File: config.mk
export PLATFORM = ihp-sg13g2
export DESIGN_NAME = pcm_to_i2s
export DESIGN_NICKNAME = d
export VERILOG_FILES = /design/src/rtl/pcm_to_i2s_pkg.sv /design/src/rtl/pcm_holding_register.sv /design/src/rtl/pcm_to_i2s.sv
export SDC_FILE = /design/constraint.sdc
export NUM_CORES = 1
export LEC_CHECK = 0
export BUFFER_PORTS_ARGS = -buffer_cell sg13g2_buf_2
export CORE_MARGIN = 25
export CORE_UTILIZATION = 45
export CTS_BUF_LIST = sg13g2_buf_2 sg13g2_buf_4 sg13g2_buf_8
export DETAILED_ROUTE_END_ITERATION = 10
export GPL_TIMING_DRIVEN = 0
export PLACE_DENSITY = 0.73
export SLEW_MARGIN = 20
export SYNTH_ARGS = -nofsm -noshare
export SYNTH_HDL_FRONTEND = slang
export SYNTH_SLANG_ARGS = --single-unit
File: constraint.sdc
create_clock -name clk -period 1 [get_ports clk]
set_input_delay 0.2 -clock clk [delete_from_list [all_inputs] [get_ports clk]]
set_output_delay 0.2 -clock clk [all_outputs]
set_load 0.02 [all_outputs]
File: src/rtl/pcm_to_i2s_pkg.sv
// Shared constants and state encoding for the PCM-to-I2S transmitter.
package pcm_to_i2s_pkg;

  localparam int unsigned DEFAULT_NUMBER_OF_BITS = 8;
  localparam int unsigned DEFAULT_SLOT_BITS      = 16;

  typedef enum logic {
    ST_IDLE = 1'b0,
    ST_RUN  = 1'b1
  } state_e;

endpackage

File: src/rtl/pcm_holding_register.sv
// Single-entry stereo holding register with valid/ready intake and a frame-load drain.
module pcm_holding_register
  import pcm_to_i2s_pkg::*;
#(
  parameter int unsigned NUMBER_OF_BITS = DEFAULT_NUMBER_OF_BITS
) (
  input  logic                      clk,
  input  logic                      rst_n,
  input  logic [NUMBER_OF_BITS-1:0] in_left,
  input  logic [NUMBER_OF_BITS-1:0] in_right,
  input  logic                      in_valid,
  output logic                      in_ready_c,
  input  logic                      load_i,
  output logic                      full_o,
  output logic [NUMBER_OF_BITS-1:0] left_o,
  output logic [NUMBER_OF_BITS-1:0] right_o
);

  logic                      full_q,  full_d;
  logic [NUMBER_OF_BITS-1:0] left_q,  left_d;
  logic [NUMBER_OF_BITS-1:0] right_q, right_d;

  assign in_ready_c = !full_q;
  assign full_o     = full_q;
  assign left_o     = left_q;
  assign right_o    = right_q;

  // A load empties a full register; an empty register may accept even on a load edge.
  always_comb begin
    full_d  = full_q;
    left_d  = left_q;
    right_d = right_q;
    if (load_i && full_q) begin
      full_d = 1'b0;
    end else if (in_valid && !full_q) begin
      full_d  = 1'b1;
      left_d  = in_left;
      right_d = in_right;
    end
  end

  always_ff @(posedge clk or negedge rst_n) begin
    if (!rst_n) begin
      full_q  <= 1'b0;
      left_q  <= '0;
      right_q <= '0;
    end else begin
      full_q  <= full_d;
      left_q  <= left_d;
      right_q <= right_d;
    end
  end

endmodule

File: src/rtl/pcm_to_i2s.sv
// I2S master transmitter: frames held PCM pairs into MSB-first slots with the one-bit WS delay.
module pcm_to_i2s
  import pcm_to_i2s_pkg::*;
#(
  parameter int unsigned NUMBER_OF_BITS = DEFAULT_NUMBER_OF_BITS,
  parameter int unsigned SLOT_BITS      = DEFAULT_SLOT_BITS
) (
  input  logic                      clk,
  input  logic                      rst_n,
  input  logic                      enable,
  input  logic [NUMBER_OF_BITS-1:0] sample_left,
  input  logic [NUMBER_OF_BITS-1:0] sample_right,
  input  logic                      sample_valid,
  output logic                      sample_ready,
  output logic                      ws,
  output logic                      sd,
  output logic                      frame_start,
  output logic                      underrun
);

  localparam int unsigned PW  = $clog2(2 * SLOT_BITS);
  localparam int unsigned CW  = $clog2(SLOT_BITS);
  localparam int unsigned PAD = SLOT_BITS - NUMBER_OF_BITS;

  localparam logic [PW-1:0] P_LAST = PW'(2 * SLOT_BITS - 1);
  localparam logic [PW-1:0] P_SLOT = PW'(SLOT_BITS);

  state_e                    state_q, state_d;
  logic [PW-1:0]             p_q, p_d;
  logic [NUMBER_OF_BITS-1:0] tx_l_q, tx_l_d;
  logic [NUMBER_OF_BITS-1:0] tx_r_q, tx_r_d;
  logic                      ws_q, ws_d;
  logic                      sd_q, sd_d;
  logic                      frame_start_q, frame_start_d;
  logic                      underrun_q, underrun_d;

  logic                      load_c;
  logic                      hold_full;
  logic [NUMBER_OF_BITS-1:0] hold_l;
  logic [NUMBER_OF_BITS-1:0] hold_r;

  logic                      right_slot;
  logic [CW-1:0]             slot_pos;
  logic [CW-1:0]             bit_idx;
  logic [SLOT_BITS-1:0]      word_l;
  logic [SLOT_BITS-1:0]      word_r;
  logic                      line_bit;

  pcm_holding_register #(
    .NUMBER_OF_BITS (NUMBER_OF_BITS)
  ) u_hold (
    .clk        (clk),
    .rst_n      (rst_n),
    .in_left    (sample_left),
    .in_right   (sample_right),
    .in_valid   (sample_valid),
    .in_ready_c (sample_ready),
    .load_i     (load_c),
    .full_o     (hold_full),
    .left_o     (hold_l),
    .right_o    (hold_r)
  );

  // Slot words are left-justified; slot position 0 replays the previous slot's LSB.
  always_comb begin
    word_l     = SLOT_BITS'(tx_l_q) << PAD;
    word_r     = SLOT_BITS'(tx_r_q) << PAD;
    right_slot = (p_q >= P_SLOT);
    slot_pos   = CW'(right_slot ? (p_q - P_SLOT) : p_q);
    bit_idx    = CW'(SLOT_BITS) - slot_pos;
    if (slot_pos == '0) begin
      line_bit = right_slot ? word_l[0] : word_r[0];
    end else begin
      line_bit = right_slot ? word_r[bit_idx] : word_l[bit_idx];
    end
  end

  always_comb begin
    state_d       = state_q;
    p_d           = p_q;
    tx_l_d        = tx_l_q;
    tx_r_d        = tx_r_q;
    ws_d          = 1'b0;
    sd_d          = 1'b0;
    frame_start_d = 1'b0;
    underrun_d    = 1'b0;
    load_c        = 1'b0;
    case (state_q)
      ST_IDLE: begin
        p_d = '0;
        if (enable) begin
          state_d = ST_RUN;
        end
      end
      ST_RUN: begin
        ws_d = right_slot;
        sd_d = line_bit;
        if (p_q == '0) begin
          frame_start_d = 1'b1;
          load_c        = 1'b1;
          if (hold_full) begin
            tx_l_d = hold_l;
            tx_r_d = hold_r;
          end else begin
            tx_l_d     = '0;
            tx_r_d     = '0;
            underrun_d = 1'b1;
          end
        end
        if (p_q == P_LAST) begin
          p_d = '0;
          // Clearing the line data makes the next run start with a zero replay bit.
          if (!enable) begin
            state_d = ST_IDLE;
            tx_l_d  = '0;
            tx_r_d  = '0;
          end
        end else begin
          p_d = p_q + PW'(1);
        end
      end
      default: state_d = ST_IDLE;
    endcase
  end

  always_ff @(posedge clk or negedge rst_n) begin
    if (!rst_n) begin
      state_q       <= ST_IDLE;
      p_q           <= '0;
      tx_l_q        <= '0;
      tx_r_q        <= '0;
      ws_q          <= 1'b0;
      sd_q          <= 1'b0;
      frame_start_q <= 1'b0;
      underrun_q    <= 1'b0;
    end else begin
      state_q       <= state_d;
      p_q           <= p_d;
      tx_l_q        <= tx_l_d;
      tx_r_q        <= tx_r_d;
      ws_q          <= ws_d;
      sd_q          <= sd_d;
      frame_start_q <= frame_start_d;
      underrun_q    <= underrun_d;
    end
  end

  assign ws          = ws_q;
  assign sd          = sd_q;
  assign frame_start = frame_start_q;
  assign underrun    = underrun_q;

endmodule

File: ihp-sg13g2_excerpts/config.mk
# From ihp-sg13g2/config.mk (excerpt)
# A value set with ?= is a default, which the design's own settings replace.
export DONT_USE_CELLS += \
sg13g2_lgcp_1 \
sg13g2_sighold \
sg13g2_slgcp_1 \
sg13g2_dfrbp_2
export IO_PLACER_V ?= Metal2
export IO_PLACER_H ?= Metal3
export MIN_ROUTING_LAYER    ?= Metal2
export MAX_ROUTING_LAYER    ?= Metal5
File: ihp-sg13g2_excerpts/tech.lef
# From ihp-sg13g2/lef/sg13g2_tech.lef (excerpt)
LAYER Metal1
  TYPE ROUTING ;
  DIRECTION HORIZONTAL ;
  PITCH 0.42 ;
  WIDTH 0.16 ;
END Metal1
LAYER Metal2
  TYPE ROUTING ;
  DIRECTION VERTICAL ;
  PITCH 0.48 ;
  WIDTH 0.20 ;
END Metal2
LAYER Metal3
  TYPE ROUTING ;
  DIRECTION HORIZONTAL ;
  PITCH 0.42 ;
  WIDTH 0.20 ;
END Metal3
LAYER Metal4
  TYPE ROUTING ;
  DIRECTION VERTICAL ;
  PITCH 0.48 ;
  WIDTH 0.20 ;
END Metal4
LAYER Metal5
  TYPE ROUTING ;
  DIRECTION HORIZONTAL ;
  PITCH 0.42 ;
  WIDTH 0.20 ;
END Metal5
# From ihp-sg13g2/lef/sg13g2_stdcell.lef (excerpt)
SITE CoreSite
  CLASS CORE ;
  SIZE 0.48 BY 3.78 ;
END CoreSite
File: ihp-sg13g2_excerpts/setRC.tcl
# From ihp-sg13g2/setRC.tcl (excerpt)
# Resistance in kohm and capacitance in pF, per um of wire. Final timing uses extracted values instead.
set_layer_rc -layer Metal2 -resistance 2.53519E-03 -capacitance 1.69121E-04
set_layer_rc -layer Metal3 -resistance 1.54329E-03 -capacitance 1.82832E-04
set_layer_rc -layer Metal4 -resistance 6.31424E-04 -capacitance 1.66454E-04
set_layer_rc -layer Metal5 -resistance 6.84051E-04 -capacitance 8.57431E-05
set_wire_rc -signal -resistance 2.07259E-03 -capacitance 1.73072E-04
set_wire_rc -clock -resistance 2.48603E-03 -capacitance 1.44812E-04
File: ihp-sg13g2_excerpts/cells.lib
/* An excerpt, not the whole library; the values are those that the flow read. Cells: for some kinds
   of gate, the type with the most instances after synthesis of run 1. Some cells of the worst setup
   path after layout of run 1 are included. Delay tables are given for some arcs of that path. Of an
   arc's conditions, only those that set its delay on the path are kept. The other tables are
   samples, cut to their first index points. Everything else is left out. */
/* ihp-sg13g2/lib/sg13g2_stdcell_typ_1p20V_25C.lib */
library (sg13g2_stdcell_typ_1p20V_25C) {
  delay_model : table_lookup;
  capacitive_load_unit (1,pf);
  leakage_power_unit : "1pW";
  time_unit : "1ns";
  voltage_unit : "1V";
  nom_temperature : 25;
  nom_voltage : 1.2;
  operating_conditions (sg13g2_stdcell_typ_1p20V_25C) {
    process : 1;
    temperature : 25;
    voltage : 1.2;
  }
  lu_table_template (TIMING_DELAY_7x7ds1) {
    variable_1 : input_net_transition;
    variable_2 : total_output_net_capacitance;
  }
  power_lut_template (passive_POWER_7x1ds1) {
    variable_1 : input_transition_time;
  }
  cell (sg13g2_a21oi_1) {
    area : 9.072;
    cell_leakage_power : 114.477;
    pin (Y) {
      direction : "output";
      function : "!((A1*A2)+B1)";
      max_capacitance : 0.3;
    }
    pin (A1) {
      direction : "input";
      capacitance : 0.00301392;
    }
    pin (A2) {
      direction : "input";
      capacitance : 0.00304949;
    }
    pin (B1) {
      direction : "input";
      capacitance : 0.00287829;
    }
  }
  cell (sg13g2_dfrbpq_1) {
    area : 48.9888;
    cell_leakage_power : 510.516;
    pin (Q) {
      direction : "output";
      function : "IQ";
      max_capacitance : 0.3;
    }
    pin (CLK) {
      direction : "input";
      capacitance : 0.00276968;
      internal_power () {
        rise_power (passive_POWER_7x1ds1) {
          index_1 ("0.0186, 0.0966");
          values ( \
            "0.0110468, 0.0106605" \
          );
        }
      }
    }
    pin (D) {
      direction : "input";
      capacitance : 0.00141962;
    }
    pin (RESET_B) {
      direction : "input";
      capacitance : 0.00508666;
    }
    ff (IQ,IQN) {
      clear : "RESET_B'";
      clocked_on : "CLK";
      next_state : "D";
    }
  }
  cell (sg13g2_mux2_1) {
    area : 18.144;
    cell_leakage_power : 246.339;
    pin (X) {
      direction : "output";
      function : "(!S*A0)+(S*A1)";
      max_capacitance : 0.3;
    }
    pin (A0) {
      direction : "input";
      capacitance : 0.00278055;
    }
    pin (A1) {
      direction : "input";
      capacitance : 0.00288461;
    }
    pin (S) {
      direction : "input";
      capacitance : 0.00505031;
    }
  }
  cell (sg13g2_mux4_1) {
    area : 38.1024;
    pin (X) {
      direction : "output";
      function : "(A0*(!S0*!S1))+(A1*(S0*!S1))+(A2*(!S0*S1))+(A3*(S0*S1))";
      max_capacitance : 0.3;
      timing () {
        related_pin : "S0";
        timing_sense : negative_unate;
        timing_type : combinational;
        when : "(A2 * !A3 * S1)";
        cell_fall (TIMING_DELAY_7x7ds1) {
          index_1 ("0.0186, 0.0966, 0.174, 0.3294, 0.6408, 1.263, 2.5074");
          index_2 ("0.001, 0.0234, 0.039, 0.0648, 0.108, 0.18, 0.3");
          values ( \
            "0.194835, 0.275779, 0.316005, 0.376246, 0.473544, 0.633285, 0.898353", \
            "0.234428, 0.315231, 0.355565, 0.416041, 0.513167, 0.672991, 0.938279", \
            "0.259685, 0.3404, 0.380296, 0.440952, 0.538142, 0.697789, 0.963171", \
            "0.296848, 0.377372, 0.417106, 0.477745, 0.574825, 0.734406, 0.999884", \
            "0.352369, 0.433161, 0.472763, 0.533236, 0.630368, 0.789764, 1.05485", \
            "0.432988, 0.514317, 0.554269, 0.61458, 0.711835, 0.871289, 1.13639", \
            "0.545097, 0.628162, 0.66899, 0.729649, 0.827378, 0.987331, 1.25271" \
          );
        }
      }
    }
    pin (A0) {
      direction : "input";
      capacitance : 0.0027824;
    }
    pin (A1) {
      direction : "input";
      capacitance : 0.00275974;
    }
    pin (A2) {
      direction : "input";
      capacitance : 0.00278105;
    }
    pin (A3) {
      direction : "input";
      capacitance : 0.00284281;
    }
    pin (S0) {
      direction : "input";
      capacitance : 0.00824878;
    }
    pin (S1) {
      direction : "input";
      capacitance : 0.00501805;
    }
  }
  cell (sg13g2_nand3_1) {
    area : 9.072;
    cell_leakage_power : 87.1848;
    pin (Y) {
      direction : "output";
      function : "!(A*B*C)";
      max_capacitance : 0.3;
    }
    pin (A) {
      direction : "input";
      capacitance : 0.00287977;
    }
    pin (B) {
      direction : "input";
      capacitance : 0.00300949;
    }
    pin (C) {
      direction : "input";
      capacitance : 0.00297917;
    }
  }
  cell (sg13g2_nor2_1) {
    area : 7.2576;
    cell_leakage_power : 82.9235;
    pin (Y) {
      direction : "output";
      function : "!(A+B)";
      max_capacitance : 0.3;
    }
    pin (A) {
      direction : "input";
      capacitance : 0.00304068;
    }
    pin (B) {
      direction : "input";
      capacitance : 0.00291906;
    }
  }
  cell (sg13g2_nor4_2) {
    area : 21.7728;
    pin (Y) {
      direction : "output";
      function : "!(A+B+C+D)";
      max_capacitance : 0.6;
      timing () {
        related_pin : "D";
        timing_sense : negative_unate;
        timing_type : combinational;
        cell_fall (TIMING_DELAY_7x7ds1) {
          index_1 ("0.0186, 0.0966, 0.174, 0.3294, 0.6408, 1.263, 2.5074");
          index_2 ("0.001, 0.0468, 0.078, 0.1296, 0.216, 0.36, 0.6");
          values ( \
            "0.023581, 0.0761434, 0.110627, 0.167645, 0.263054, 0.422073, 0.687013", \
            "0.047281, 0.122949, 0.160202, 0.218223, 0.313635, 0.47254, 0.737584", \
            "0.0596324, 0.158041, 0.201597, 0.26487, 0.362754, 0.521926, 0.786741", \
            "0.0744208, 0.210536, 0.266184, 0.342578, 0.452531, 0.618445, 0.884084", \
            "0.0919074, 0.287068, 0.363486, 0.464605, 0.601624, 0.793689, 1.07719", \
            "0.108219, 0.390456, 0.50106, 0.640738, 0.827229, 1.07294, 1.41183", \
            "0.114653, 0.515168, 0.6792, 0.885989, 1.14629, 1.48738, 1.93068" \
          );
        }
      }
    }
    pin (A) {
      direction : "input";
      capacitance : 0.00575888;
    }
    pin (B) {
      direction : "input";
      capacitance : 0.00571716;
    }
    pin (C) {
      direction : "input";
      capacitance : 0.00567206;
    }
    pin (D) {
      direction : "input";
      capacitance : 0.00553397;
    }
  }
}
# [The excerpt's cells in the synthesized netlist of run 1]
[synth_cells_by_type] cell_type="dfrbpq_1" count=43 area_um2=2106.5
[synth_cells_by_type] cell_type="mux2_1" count=18 area_um2=326.6
[synth_cells_by_type] cell_type="nand3_1" count=18 area_um2=163.3
[synth_cells_by_type] cell_type="a21oi_1" count=17 area_um2=154.2
[synth_cells_by_type] cell_type="nor2_1" count=5 area_um2=36.3
[synth_cells_by_type] cell_type="mux4_1" count=3 area_um2=114.3
[synth_cells_by_type] cell_type="types not in the excerpt (19)" count=58 area_um2=580.6
[synth_cells_by_type] cell_type="total" count=162 area_um2=3481.8

# [Cell delays on the worst setup path of the routed design of run 1]
# Extracted parasitics: loads include the wires, and delays are computed at the effective capacitance, not at the whole load.
[layout_path_start] path_kind="reg2reg" launch_clock_arrival_ns=0.2212
[layout_path_arcs] cell_type="dfrbpq_2" arc="CLK -> Q" edge_in_out="rise -> rise" wire_delay_in_ns=0.0000 input_slew_ns=0.0445 load_cap_pF=0.0241 arc_delay_ns=0.2160
[layout_path_arcs] cell_type="buf_8" arc="A -> X" edge_in_out="rise -> rise" wire_delay_in_ns=0.0004 input_slew_ns=0.0607 load_cap_pF=0.0234 arc_delay_ns=0.0850
[layout_path_arcs] cell_type="buf_1" arc="A -> X" edge_in_out="rise -> rise" wire_delay_in_ns=0.0001 input_slew_ns=0.0265 load_cap_pF=0.0084 arc_delay_ns=0.0747
[layout_path_arcs] cell_type="buf_1" arc="A -> X" edge_in_out="rise -> rise" wire_delay_in_ns=0.0001 input_slew_ns=0.0430 load_cap_pF=0.0198 arc_delay_ns=0.1151
[layout_path_arcs] cell_type="mux4_1" arc="S0 -> X" edge_in_out="rise -> fall" wire_delay_in_ns=0.0002 input_slew_ns=0.0880 load_cap_pF=0.0042 arc_delay_ns=0.2416
[layout_path_arcs] cell_type="mux2_1" arc="A1 -> X" edge_in_out="fall -> fall" wire_delay_in_ns=0.0000 input_slew_ns=0.0414 load_cap_pF=0.0057 arc_delay_ns=0.1221
[layout_path_arcs] cell_type="nor2_1" arc="B -> Y" edge_in_out="fall -> rise" wire_delay_in_ns=0.0001 input_slew_ns=0.0420 load_cap_pF=0.0070 arc_delay_ns=0.0789
[layout_path_arcs] cell_type="nor4_2" arc="D -> Y" edge_in_out="rise -> fall" wire_delay_in_ns=0.0001 input_slew_ns=0.0768 load_cap_pF=0.0063 arc_delay_ns=0.0493
[layout_path_end] arrival_time_ns=1.2051 required_time_ns=1.1012 path_slack_ns=-0.1039

==> results of run 1 <==
-- layout by cell type (no fill, tap or decap), drive strengths merged --
cell type,count
nand2,18
nor2,5
inv,11
a21oi,17
xnor2,3
and2,4
or2,1
xor2,1
buf,80
nand3,18
a221oi,1
mux2,18
nor2b,4
nand2b,1
o21ai,3
nor4,1
mux4,3
a21o,1
nor3,4
dfrbpq,43
-- cells by family after synthesis --
| kind of cell | Yosys count | synth area share |
|---|---|---|
| muxes | 21 | 0.127 |
| DFF | 43 | 0.605 |
| buffers and inverters | 16 | 0.0532 |
| and+or+nand+nor | 56 | 0.139 |
| AOI/OAI and AO/OA | 22 | 0.0599 |
| xor gates and xnor gates | 4 | 0.0167 |
-- flip-flops by register name, summed over array words and instances, names as in the netlist --
signal	count
p_q	5
u_hold.left_o	8
tx_l_q	8
u_hold.full_o	1
state_q	1
sd	1
tx_r_q	8
ws	1
underrun	1
frame_start	1
u_hold.right_o	8
-- report_power, final --
group / total (uW) / internal (uW) / switching, uW
sequential: 3750 / 3430 / 328
clock: 713 / 345 / 367
combinational: 1980 / 1200 / 780
-- critical path: cells and delay by family (launching register included) --
| kind | cells | cell delay [ns] |
|---|---|---|
| multiplexers | 2 | 0.36 |
| AND/OR/NAND/NOR | 2 | 0.13 |
| buffers and inverters | 3 | 0.28 |
| flip-flops | 1 | 0.22 |
-- timing repair --
item	4_1_cts	5_1_grt
setup buffers	15	8
pin swaps	24	12
setup endpoints to repair	30	28
resized for setup	40	20
-- per-layer routing --
metal   track usage  wire length (microns)  vias to the layer above
Metal1            -                      -                      747
Metal2        0.120                   3310                      647
Metal3       0.0701                   2720                       60
Metal4            0                    326                        2
Metal5            0                      1                        -
-- per-stage QoR --
| step | setup slack (ns) | total power, uW | hold slack, ns | setup TNS, ns |
|---|---|---|---|---|
| after floorplan | 0.0187 | 4750 | 0.267 | 0 |
| after global placement | -0.110 | 5030 | 0.279 | -1.53 |
| after detailed placement | -0.671 | 5180 | 0.285 | -12.53 |
| after CTS | -0.134 | 6350 | 0.147 | -1.66 |
| after global routing | -0.138 | 6760 | 0.131 | -1.99 |
| final | -0.104 | 6450 | 0.167 | -0.725 |
-- worst paths after layout --
path | from | endpoint | slack, ns | cells after the start
max | p_q[0]$_DFF_PN0_ | sd$_DFF_PN0_ | -0.10 | 7
min | sample_right[6] | u_hold.right_o[6]$_DFFE_PN0P_ | 0.17 | 2
max reg2reg | p_q[0]$_DFF_PN0_ | sd$_DFF_PN0_ | -0.10 | 7
min reg2reg | tx_l_q[4]$_DFFE_PN0P_ | tx_l_q[4]$_DFFE_PN0P_ | 0.30 | 2
max in group asynchronous | rst_n | u_hold.left_o[6]$_DFFE_PN0P_ | 0.15 | 4
min in group asynchronous | rst_n | tx_r_q[1]$_DFFE_PN0P_ | 0.26 | 2
-- cell type report --
class                           instances  area [sq um]
Buffer                                  9           209
Clock buffer                            9           131
Clock inverter                          5          27.2
Fill cell                             346          2770
Inverter                                6          74.4
Multi-Input combinational cell        103          1230
Sequential cell                        43          2110
Timing Repair Buffer                   62           711
==> reports/metrics.cfg, run 1 <==
[global_routing]
antenna_found_initial = 0
overflow = 0
first_global_vias = 1479
grtUsageTotal = 0.0462
grt_max_degree = 9
grt_pass1_wl_microns = 9810

[layout]
post-route-util = 0.619
n_antenna_cell = 0
area_delta_synth_final_pct = 29.2
final_area_sq_um = 4500
drive_gt1_frac = 0.295
nNetsFinal = 254
stdcell_count = 237

[clocking]
h-tree-depth = 3
numCtsBuffers = 9
cts_buffer_depth = 2
clk_latency_ns = 0.22
clock-sinks = 43
hold_buffers = 0
cts_root_buf = buf_4
cts_tree = built
cts.clk_slew.worst_paths_ns = 0.04

[detailed_routing]
drtPass1Iterations = 4
finalWirelength_microns = 6370
wl_per_cell_microns = 26.9
viasPerCell = 6.14
drc = 0
vias = 1456
drtAntennaViolNets = 0
dr.first_iter.drc_count = 140

[sta]
period_share = 1.10
hold_violations = 0
slew_headroom = 0.904
maxSlewViolCount = 0
drv_fanout = 0
fin_crit_ns = 1.10
skew_ns = 0.00626
worstMarginPinSlew_ns = 0.240
finalSetupViolations = 18
fmax_mhz = 906
rsz0062_at_grt = yes
worst_slack_ns = -0.104

[worst_setup_path]
critPathMaxStageDelay_ns = 0.24
worstSetupStartpointType = register
crit_path_cell_trace = buf_8, buf_1, buf_1, mux4_1, mux2_1, nor2_1, nor4_2
criticalPathCategory = register to register
cp_max_fo = 3
crit_path_frequent_cell = buf_1
cpMaxStageDelayCell = mux4_1
arrival_ns = 1.21
endpoint_kind = register
critPathRequiredTime_ns = 1.10

[place]
dpl.hpwl_microns = 4450
place_congestion = 0.472
post_dp_cell_area_sq_um = 3820
dp_cells = 203
port_buffers = 24

[yosys]
yosys_warnings = 1
synth_area_leaders = dfrbpq_1, mux2_1, nand3_1
syn_avg_cell_area_sq_um = 21.5
synth-main-ff-cell = dfrbpq_1
synth.most_common_cell = dfrbpq_1
synth-seq-cells = 43
syn_nets = 182
syn-cell-area_sq_um = 3480
yosysSeqAreaShare = 0.605
postSynthCellCount = 162
synth_top_area_frac = 0.605
synth_top_area_cell = dfrbpq_1
ys_types = 25
synthTopCellsByCount = dfrbpq_1, mux2_1, nand2_1, nand3_1, a21oi_1

[floorplanning]
die_h_microns = 138
rows = 22
die_w_microns = 138
core_sq_um = 7260
initial_core_util = 0.479
die-area_sq_um = 19000
ioPinCount = 25
tap_cells = 0

[hold_path]
min_path_type = input port to register

[pwr]
power.leakage_uw = 0.212
vdd_drop_max_uv = 10100
powerDensity_nw_per_um2 = 1430

[run]
max-cap-violations = 0

[status]
violations = setup timing
status = complete, but fails checks

(Power assumes the default switching activity.)
==> run 2, diff against run 1 <==
--- a/config.mk
+++ b/config.mk
@@ -5,13 +5,13 @@
 export SDC_FILE = /design/constraint.sdc
 export NUM_CORES = 1
 export LEC_CHECK = 0
-export BUFFER_PORTS_ARGS = -buffer_cell sg13g2_buf_2
 export CORE_MARGIN = 25
 export CORE_UTILIZATION = 45
 export CTS_BUF_LIST = sg13g2_buf_2 sg13g2_buf_4 sg13g2_buf_8
 export DETAILED_ROUTE_END_ITERATION = 10
+export DONT_BUFFER_PORTS = 1
 export GPL_TIMING_DRIVEN = 0
-export PLACE_DENSITY = 0.73
+export PLACE_DENSITY = 0.69
 export SLEW_MARGIN = 20
 export SYNTH_ARGS = -nofsm -noshare
 export SYNTH_HDL_FRONTEND = slang
==> run 2 against run 1 <==
- the run still ends with setup timing unresolved
- setup slack better by 0.037 ns
- via count down 10%
- clock skew about the same
- clock-buffer cell count unchanged
- non-clock buffer count down 29
- flip-flop and latch count unchanged
- critical path type unchanged
- largest cell class unchanged
- largest power group unchanged
==> reports/metrics.cfg, run 2 (synthesized netlist as in run 1, its figures left out) <==
[status]
status = complete, but fails checks  ; unchanged
violations = setup timing  ; unchanged

[clocking]
clk_latency_ns = 0.23  ; was 0.22 ns
cts_buffer_depth = 2  ; unchanged
cts_root_buf = buf_4  ; unchanged
h-tree-depth = 3  ; unchanged
cts_tree = built  ; unchanged
cts.clk_slew.worst_paths_ns = 0.05  ; was 0.04 ns
numCtsBuffers = 9  ; unchanged
clock-sinks = 43  ; unchanged

[sta]
maxSlewViolCount = 0  ; unchanged
setup_tns_ns = -0.253  ; was -0.725 ns
fin_crit_ns = 1.07  ; was 1.10 ns
finalSetupViolations = 12  ; was 18
worstMarginPinSlew_ns = 0.156  ; was 0.240 ns
worst_slack_ns = -0.0671  ; was -0.104 ns
fmax_mhz = 937  ; was 906 MHz
period_share = 1.07  ; was 1.10
skew_ns = 0.00577  ; was 0.00626 ns
hold_violations = 0  ; unchanged
drv_fanout = 0  ; unchanged
rsz0062_at_grt = yes  ; unchanged
slew_headroom = 0.938  ; was 0.904

[global_routing]
gr-usage-metal4 = 0  ; unchanged
first_global_vias = 1337  ; was 1479
metal2_usage = 0.116  ; was 0.120
antenna_found_initial = 0  ; unchanged
overflow = 0  ; unchanged
metal3_usage = 0.0612  ; was 0.0701
grt_pass1_wl_microns = 8950  ; was 9810 microns
grtUsageTotal = 0.0428  ; was 0.0462
top_usage_layer = Metal2  ; unchanged
grt_max_degree = 44  ; was 9

[floorplanning]
core_sq_um = 7260  ; unchanged
die-area_sq_um = 19000  ; unchanged
tap_cells = 0  ; unchanged
rows = 22  ; unchanged
die_w_microns = 138  ; unchanged
die_h_microns = 138  ; unchanged
initial_core_util = 0.479  ; unchanged
ioPinCount = 25  ; unchanged

[worst_setup_path]
worstRegToRegCells = 7  ; unchanged
worstSetupStartpointType = register  ; unchanged
regToRegEndpoint = sd$_DFF_PN0_  ; unchanged
cp_max_fo = 8  ; was 3
r2r_slack_ns = -0.07  ; was -0.10 ns
rr_startpoint = p_q[0]$_DFF_PN0_  ; unchanged
arrival_ns = 1.17  ; was 1.21 ns
critPathRequiredTime_ns = 1.11  ; was 1.10 ns
endpoint_kind = register  ; unchanged
cp-startpoint = p_q[0]$_DFF_PN0_  ; unchanged
criticalPathCategory = register to register  ; unchanged

[layout]
fillers = 345  ; was 346
drive_gt1_frac = 0.260  ; was 0.295
final_common_cell = dfrbpq_1  ; unchanged
final_area_sq_um = 4340  ; was 4500 sq um
stdcell_count = 208  ; was 237
final_cell_mix = dfrbpq_1, nand3_1, mux2_1, buf_1, nand2_1  ; was dfrbpq_1, buf_2, buf_1
n_antenna_cell = 0  ; unchanged
nNetsFinal = 225  ; was 254
area_delta_synth_final_pct = 24.6  ; was 29.2%

[pwr]
powerDensity_nw_per_um2 = 1490  ; was 1430 nW/um^2
vdd_drop_max_uv = 16800  ; was 10100 uV
power.leakage_uw = 0.224  ; was 0.212 uW
total_power_uw = 6460  ; was 6450 uW

[detailed_routing]
wl_per_cell_microns = 29.9  ; was 26.9 microns
viasPerCell = 6.30  ; was 6.14
wl_metal2_microns = 3600  ; was 3310 microns
dr_wl_metal3_microns = 2540  ; was 2720 microns
drc = 0  ; unchanged
wl_metal4_microns = 78  ; was 326 microns
finalWirelength_microns = 6220  ; was 6370 microns
drtPass1Iterations = 4  ; unchanged
drtAntennaViolNets = 0  ; unchanged
dr.first_iter.drc_count = 69  ; was 140
vias = 1310  ; was 1456

[place]
port_buffers = 0  ; was 24
dp_cells = 172  ; was 203
dpl.hpwl_microns = 3890  ; was 4450 microns
place_congestion = 0.485  ; was 0.472
dpl_worst_slack_ns = -0.650  ; was -0.671 ns
post_dp_cell_area_sq_um = 3550  ; was 3820 sq um

[hold_path]
min_path_type = input port to asynchronous set/reset pin  ; was input port to register

[run]
max-cap-violations = 0  ; unchanged

-- run 2: changes by cell type in the layout (fill, tap and decap cells not counted), moves of 2 or more --
cell | previous run | this run
nand2_2 | 0 | 2
nor3_2 | 4 | 2
nand2_1 | 18 | 16
a21oi_2 | 2 | 8
buf_2 | 31 | 4
a21oi_1 | 15 | 9
buf_4 | 12 | 15
nor3_1 | 0 | 2
buf_1 | 25 | 18
-- run 2: how the worst max path moves through the flow --
stage,end,slack (ns),cells after the start
3_3_place_gp,tx_l_q[4]$_DFFE_PN0P_,-0.11,6
2_1_floorplan,tx_l_q[1]$_DFFE_PN0P_,0.02,6
6_report,sd$_DFF_PN0_,-0.07,7
5_1_grt,sd$_DFF_PN0_,-0.11,7
3_5_place_dp,tx_l_q[3]$_DFFE_PN0P_,-0.65,11
4_1_cts,tx_l_q[3]$_DFFE_PN0P_,-0.12,10
-- run 2: area by class of cell --
cell class,instances,area [sq um],share of cell area
Timing Repair Buffer,33,523,0.120
Multi-Input combinational cell,103,1260,0.289
Clock inverter,5,27.2,0.00627
Buffer,9,214,0.0493
Sequential cell,43,2120,0.487
Clock buffer,9,131,0.0301
Inverter,6,74.4,0.0171
-- run 2: what timing repair did --
item | CTS | global route
hold buffers | 0 | 0
endpoints found under the setup margin | 30 | 28
setup buffers | 18 | 10
resized for setup | 42 | 30
pin swaps | 34 | 12
-- run 2: per-layer routing --
layer | vias to the layer above | share of wire
Metal5 | - | 0
Metal4 | 0 | 0.013
Metal3 | 20 | 0.41
Metal2 | 607 | 0.58
Metal1 | 683 | -
-- run 2: stage by stage --
step / hold WS (ns) / util
final: 0.0704 / 0.597
after global routing: 0.0507 / 0.597
after CTS: 0.0637 / 0.568
after detailed placement: 0.284 / 0.489
after global placement: 0.279 / 0.479
after floorplan: 0.267 / -
-- run 2: power by group --
group	switching [uW]	total, uW	internal [uW]
Sequential	332	3760	3430
Clock	407	754	346
Combinational	736	1940	1210
-- run 2: worst max-delay path, stage by stage, from the launching register on --
cell and delay (ns):
dfrbpq_2 0.20, buf_4 0.09, buf_8 0.09, o21ai_1 0.11, nor2b_2 0.15, mux2_1 0.16
nor2_1 0.10, nor4_2 0.06
==> run 3, diff against run 2 <==
==> constraint.sdc (replaced) <==
create_clock -name clk -period 1 [get_ports clk]
set_input_delay 0.1 -clock clk [delete_from_list [all_inputs] [get_ports clk]]
set_output_delay 0.1 -clock clk [all_outputs]
set_load 0.02 [all_outputs]
==> run 3 against run 2 <==
- the flow finishes with violations (fanout limit, setup timing)
- first-iteration DRC count is 12% higher
- via count is 4.0% higher
- setup slack better by 0.025 ns
- register-to-register slack better by 0.02 ns
- fmax is 2.4% higher
- final cell count is 7.2% higher
- die area stayed put
- critical endpoint unchanged
- largest power group unchanged
==> reports/metrics.cfg, run 3 (synthesized netlist as in run 1, its figures left out) <==
[place]
place_congestion = 0.485  ; unchanged
dpl.hpwl_microns = 3890  ; unchanged
dp_cells = 172  ; unchanged
port_buffers = 0  ; unchanged

[layout]
final_common_cell = dfrbpq_1  ; unchanged
n_antenna_cell = 0  ; unchanged
stdcell_count = 223  ; was 208
drive_gt1_frac = 0.220  ; was 0.260
area_delta_synth_final_pct = 29.0  ; was 24.6%
multiInputGateArea_sq_um = 1230  ; was 1260 sq um
nNetsFinal = 240  ; was 225
fillers = 335  ; was 345
register_area_sq_um = 2110  ; was 2120 sq um
final_cell_mix = dfrbpq_1, nand2_1, nand3_1, mux2_1, dlygate4sd3_1  ; was dfrbpq_1, nand3_1, mux2_1, buf_1, nand2_1

[pwr]
vdd_drop_max_uv = 14200  ; was 16800 uV
pwr-share-comb = 0.286  ; was 0.301
p_clk_frac = 0.119  ; was 0.117
p_int_uw = 4870  ; was 4980 uW
powerDensity_nw_per_um2 = 1400  ; was 1490 nW/um^2
p_sw_frac = 0.228  ; about the same
p_sw_uw = 1430  ; was 1470 uW
power.leakage_uw = 0.217  ; was 0.224 uW
total_power_uw = 6300  ; was 6460 uW
seq_power_share = 0.595  ; was 0.583

[sta]
worst_slack_ns = -0.0426  ; was -0.0671 ns
holdWs_ns = 0.0839  ; was 0.0704 ns
worstMarginPinSlew_ns = 0.157  ; was 0.156 ns
hold_violations = 0  ; unchanged
period_share = 1.04  ; was 1.07
skew_ns = 0.00581  ; was 0.00577 ns
drv_fanout = 1  ; was 0
rsz0062_at_grt = yes  ; unchanged
fmax_mhz = 959  ; was 937 MHz
slew_headroom = 0.937  ; was 0.938
finalSetupViolations = 12  ; unchanged
fin_crit_ns = 1.04  ; was 1.07 ns
maxSlewViolCount = 0  ; unchanged

[detailed_routing]
viasPerCell = 6.11  ; was 6.30
finalWirelength_microns = 6280  ; was 6220 microns
drtPass1Iterations = 4  ; unchanged
vias = 1362  ; was 1310
dr.first_iter.drc_count = 77  ; was 69
wl_per_cell_microns = 28.2  ; was 29.9 microns
drc = 0  ; unchanged
drtAntennaViolNets = 0  ; unchanged

[global_routing]
grt_max_degree = 44  ; unchanged
metal3_usage = 0.0610  ; was 0.0612
metal2_usage = 0.118  ; was 0.116
first_global_vias = 1378  ; was 1337
gr-usage-metal4 = 0  ; unchanged
overflow = 0  ; unchanged
top_usage_layer = Metal2  ; unchanged
grtUsageTotal = 0.0431  ; was 0.0428
grt_pass1_wl_microns = 9080  ; was 8950 microns
antenna_found_initial = 0  ; unchanged

[worst_setup_path]
worstRegToRegCells = 7  ; unchanged
arrival_ns = 1.15  ; was 1.17 ns
critPathRequiredTime_ns = 1.11  ; about the same
endpoint_kind = register  ; unchanged
regToRegEndpoint = sd$_DFF_PN0_  ; unchanged
cp-startpoint = p_q[0]$_DFF_PN0_  ; unchanged
worstSetupStartpointType = register  ; unchanged
r2r_slack_ns = -0.04  ; was -0.07 ns
rr_startpoint = p_q[0]$_DFF_PN0_  ; unchanged
cp_max_fo = 8  ; unchanged
criticalPathCategory = register to register  ; unchanged

[status]
status = complete, but fails checks  ; unchanged
violations = fanout limit, setup timing  ; was setup timing

[clocking]
cts_root_buf = buf_4  ; unchanged
clk_latency_ns = 0.23  ; about the same
h-tree-depth = 3  ; unchanged
numCtsBuffers = 9  ; unchanged
cts.clk_slew.worst_paths_ns = 0.05  ; about the same
cts_tree = built  ; unchanged
cts_buffer_depth = 2  ; unchanged
clock-sinks = 43  ; unchanged

[floorplanning]
initial_core_util = 0.479  ; unchanged
tap_cells = 0  ; unchanged
die_w_microns = 138  ; unchanged
ioPinCount = 25  ; unchanged
die_h_microns = 138  ; unchanged
rows = 22  ; unchanged
die-area_sq_um = 19000  ; unchanged
core_sq_um = 7260  ; unchanged

[hold_path]
min_path_type = input port to asynchronous set/reset pin  ; unchanged

[run]
max-cap-violations = 0  ; unchanged

run 3: cell types whose count changed in the layout (fill, tap and decap cells not counted), sizes merged:
cell,before,now
buf,51,49
dlygate4sd3,0,17
run 3: repair_timing:
action / 4_1_cts / 5_1_grt
hold buffers: 14 / 4
gates resized for setup: 39 / 20
endpoints found under the hold margin: 51 / 46
endpoints found under the setup margin: 30 / 27
pin swaps: 31 / 12
setup buffers: 17 / 8
run 3: final cells by class:
type,instances,area share
multi-input cells,103,0.274
inverters,6,0.0141
plain buffers,9,0.0396
clock buffers,9,0.0291
clock inverters,5,0.00606
repair buffers,48,0.167
flip-flops and latches,43,0.471
run 3: power groups by stage:
stage	registers (uW)	logic (uW)	clock network (uW)
after floorplan	3660	1090	0
after global placement	3740	1210	0
after detailed placement	3770	1300	0
after CTS	3750	1650	760
after global routing	3820	1950	834
final	3750	1800	747
run 3: metal layers:
metal   wire (microns)  vias to the layer above
Metal5              13                        -
Metal4              97                        4
Metal3            2540                       24
Metal1               -                      714
Metal2            3630                      620
run 3: how the worst max path moves through the flow:
stage / to / slack [ns] / depth (start not counted)
floorplan: tx_l_q[1]$_DFFE_PN0P_ / 0.02 / 6
global placement: tx_l_q[4]$_DFFE_PN0P_ / -0.11 / 6
detailed placement: tx_l_q[3]$_DFFE_PN0P_ / -0.65 / 11
CTS: tx_l_q[3]$_DFFE_PN0P_ / -0.12 / 10
global route: tx_l_q[3]$_DFFE_PN0P_ / -0.1 / 8
finish: sd$_DFF_PN0_ / -0.04 / 7
run 3: metrics by stage:
stage | setup slack, ns | cell area, sq um | setup TNS [ns] | utilization
CTS | -0.119 | 4300 | -1.31 | 0.592
detailed placement | -0.650 | 3550 | -10.51 | 0.489
global placement | -0.113 | 3480 | -1.20 | 0.479
global route | -0.0986 | 4490 | -1.19 | 0.618
floorplan | 0.0187 | 3480 | 0 | -
finish | -0.0426 | 4490 | -0.307 | 0.618
run 3: critical path, cell delays in order, from the launching register on:
cell      delay [ns]
dfrbpq_2        0.20
buf_4           0.10
buf_8           0.09
mux2_1          0.16
nor2_1          0.06
a221oi_1        0.08
nor3_1          0.15
nor4_2          0.08
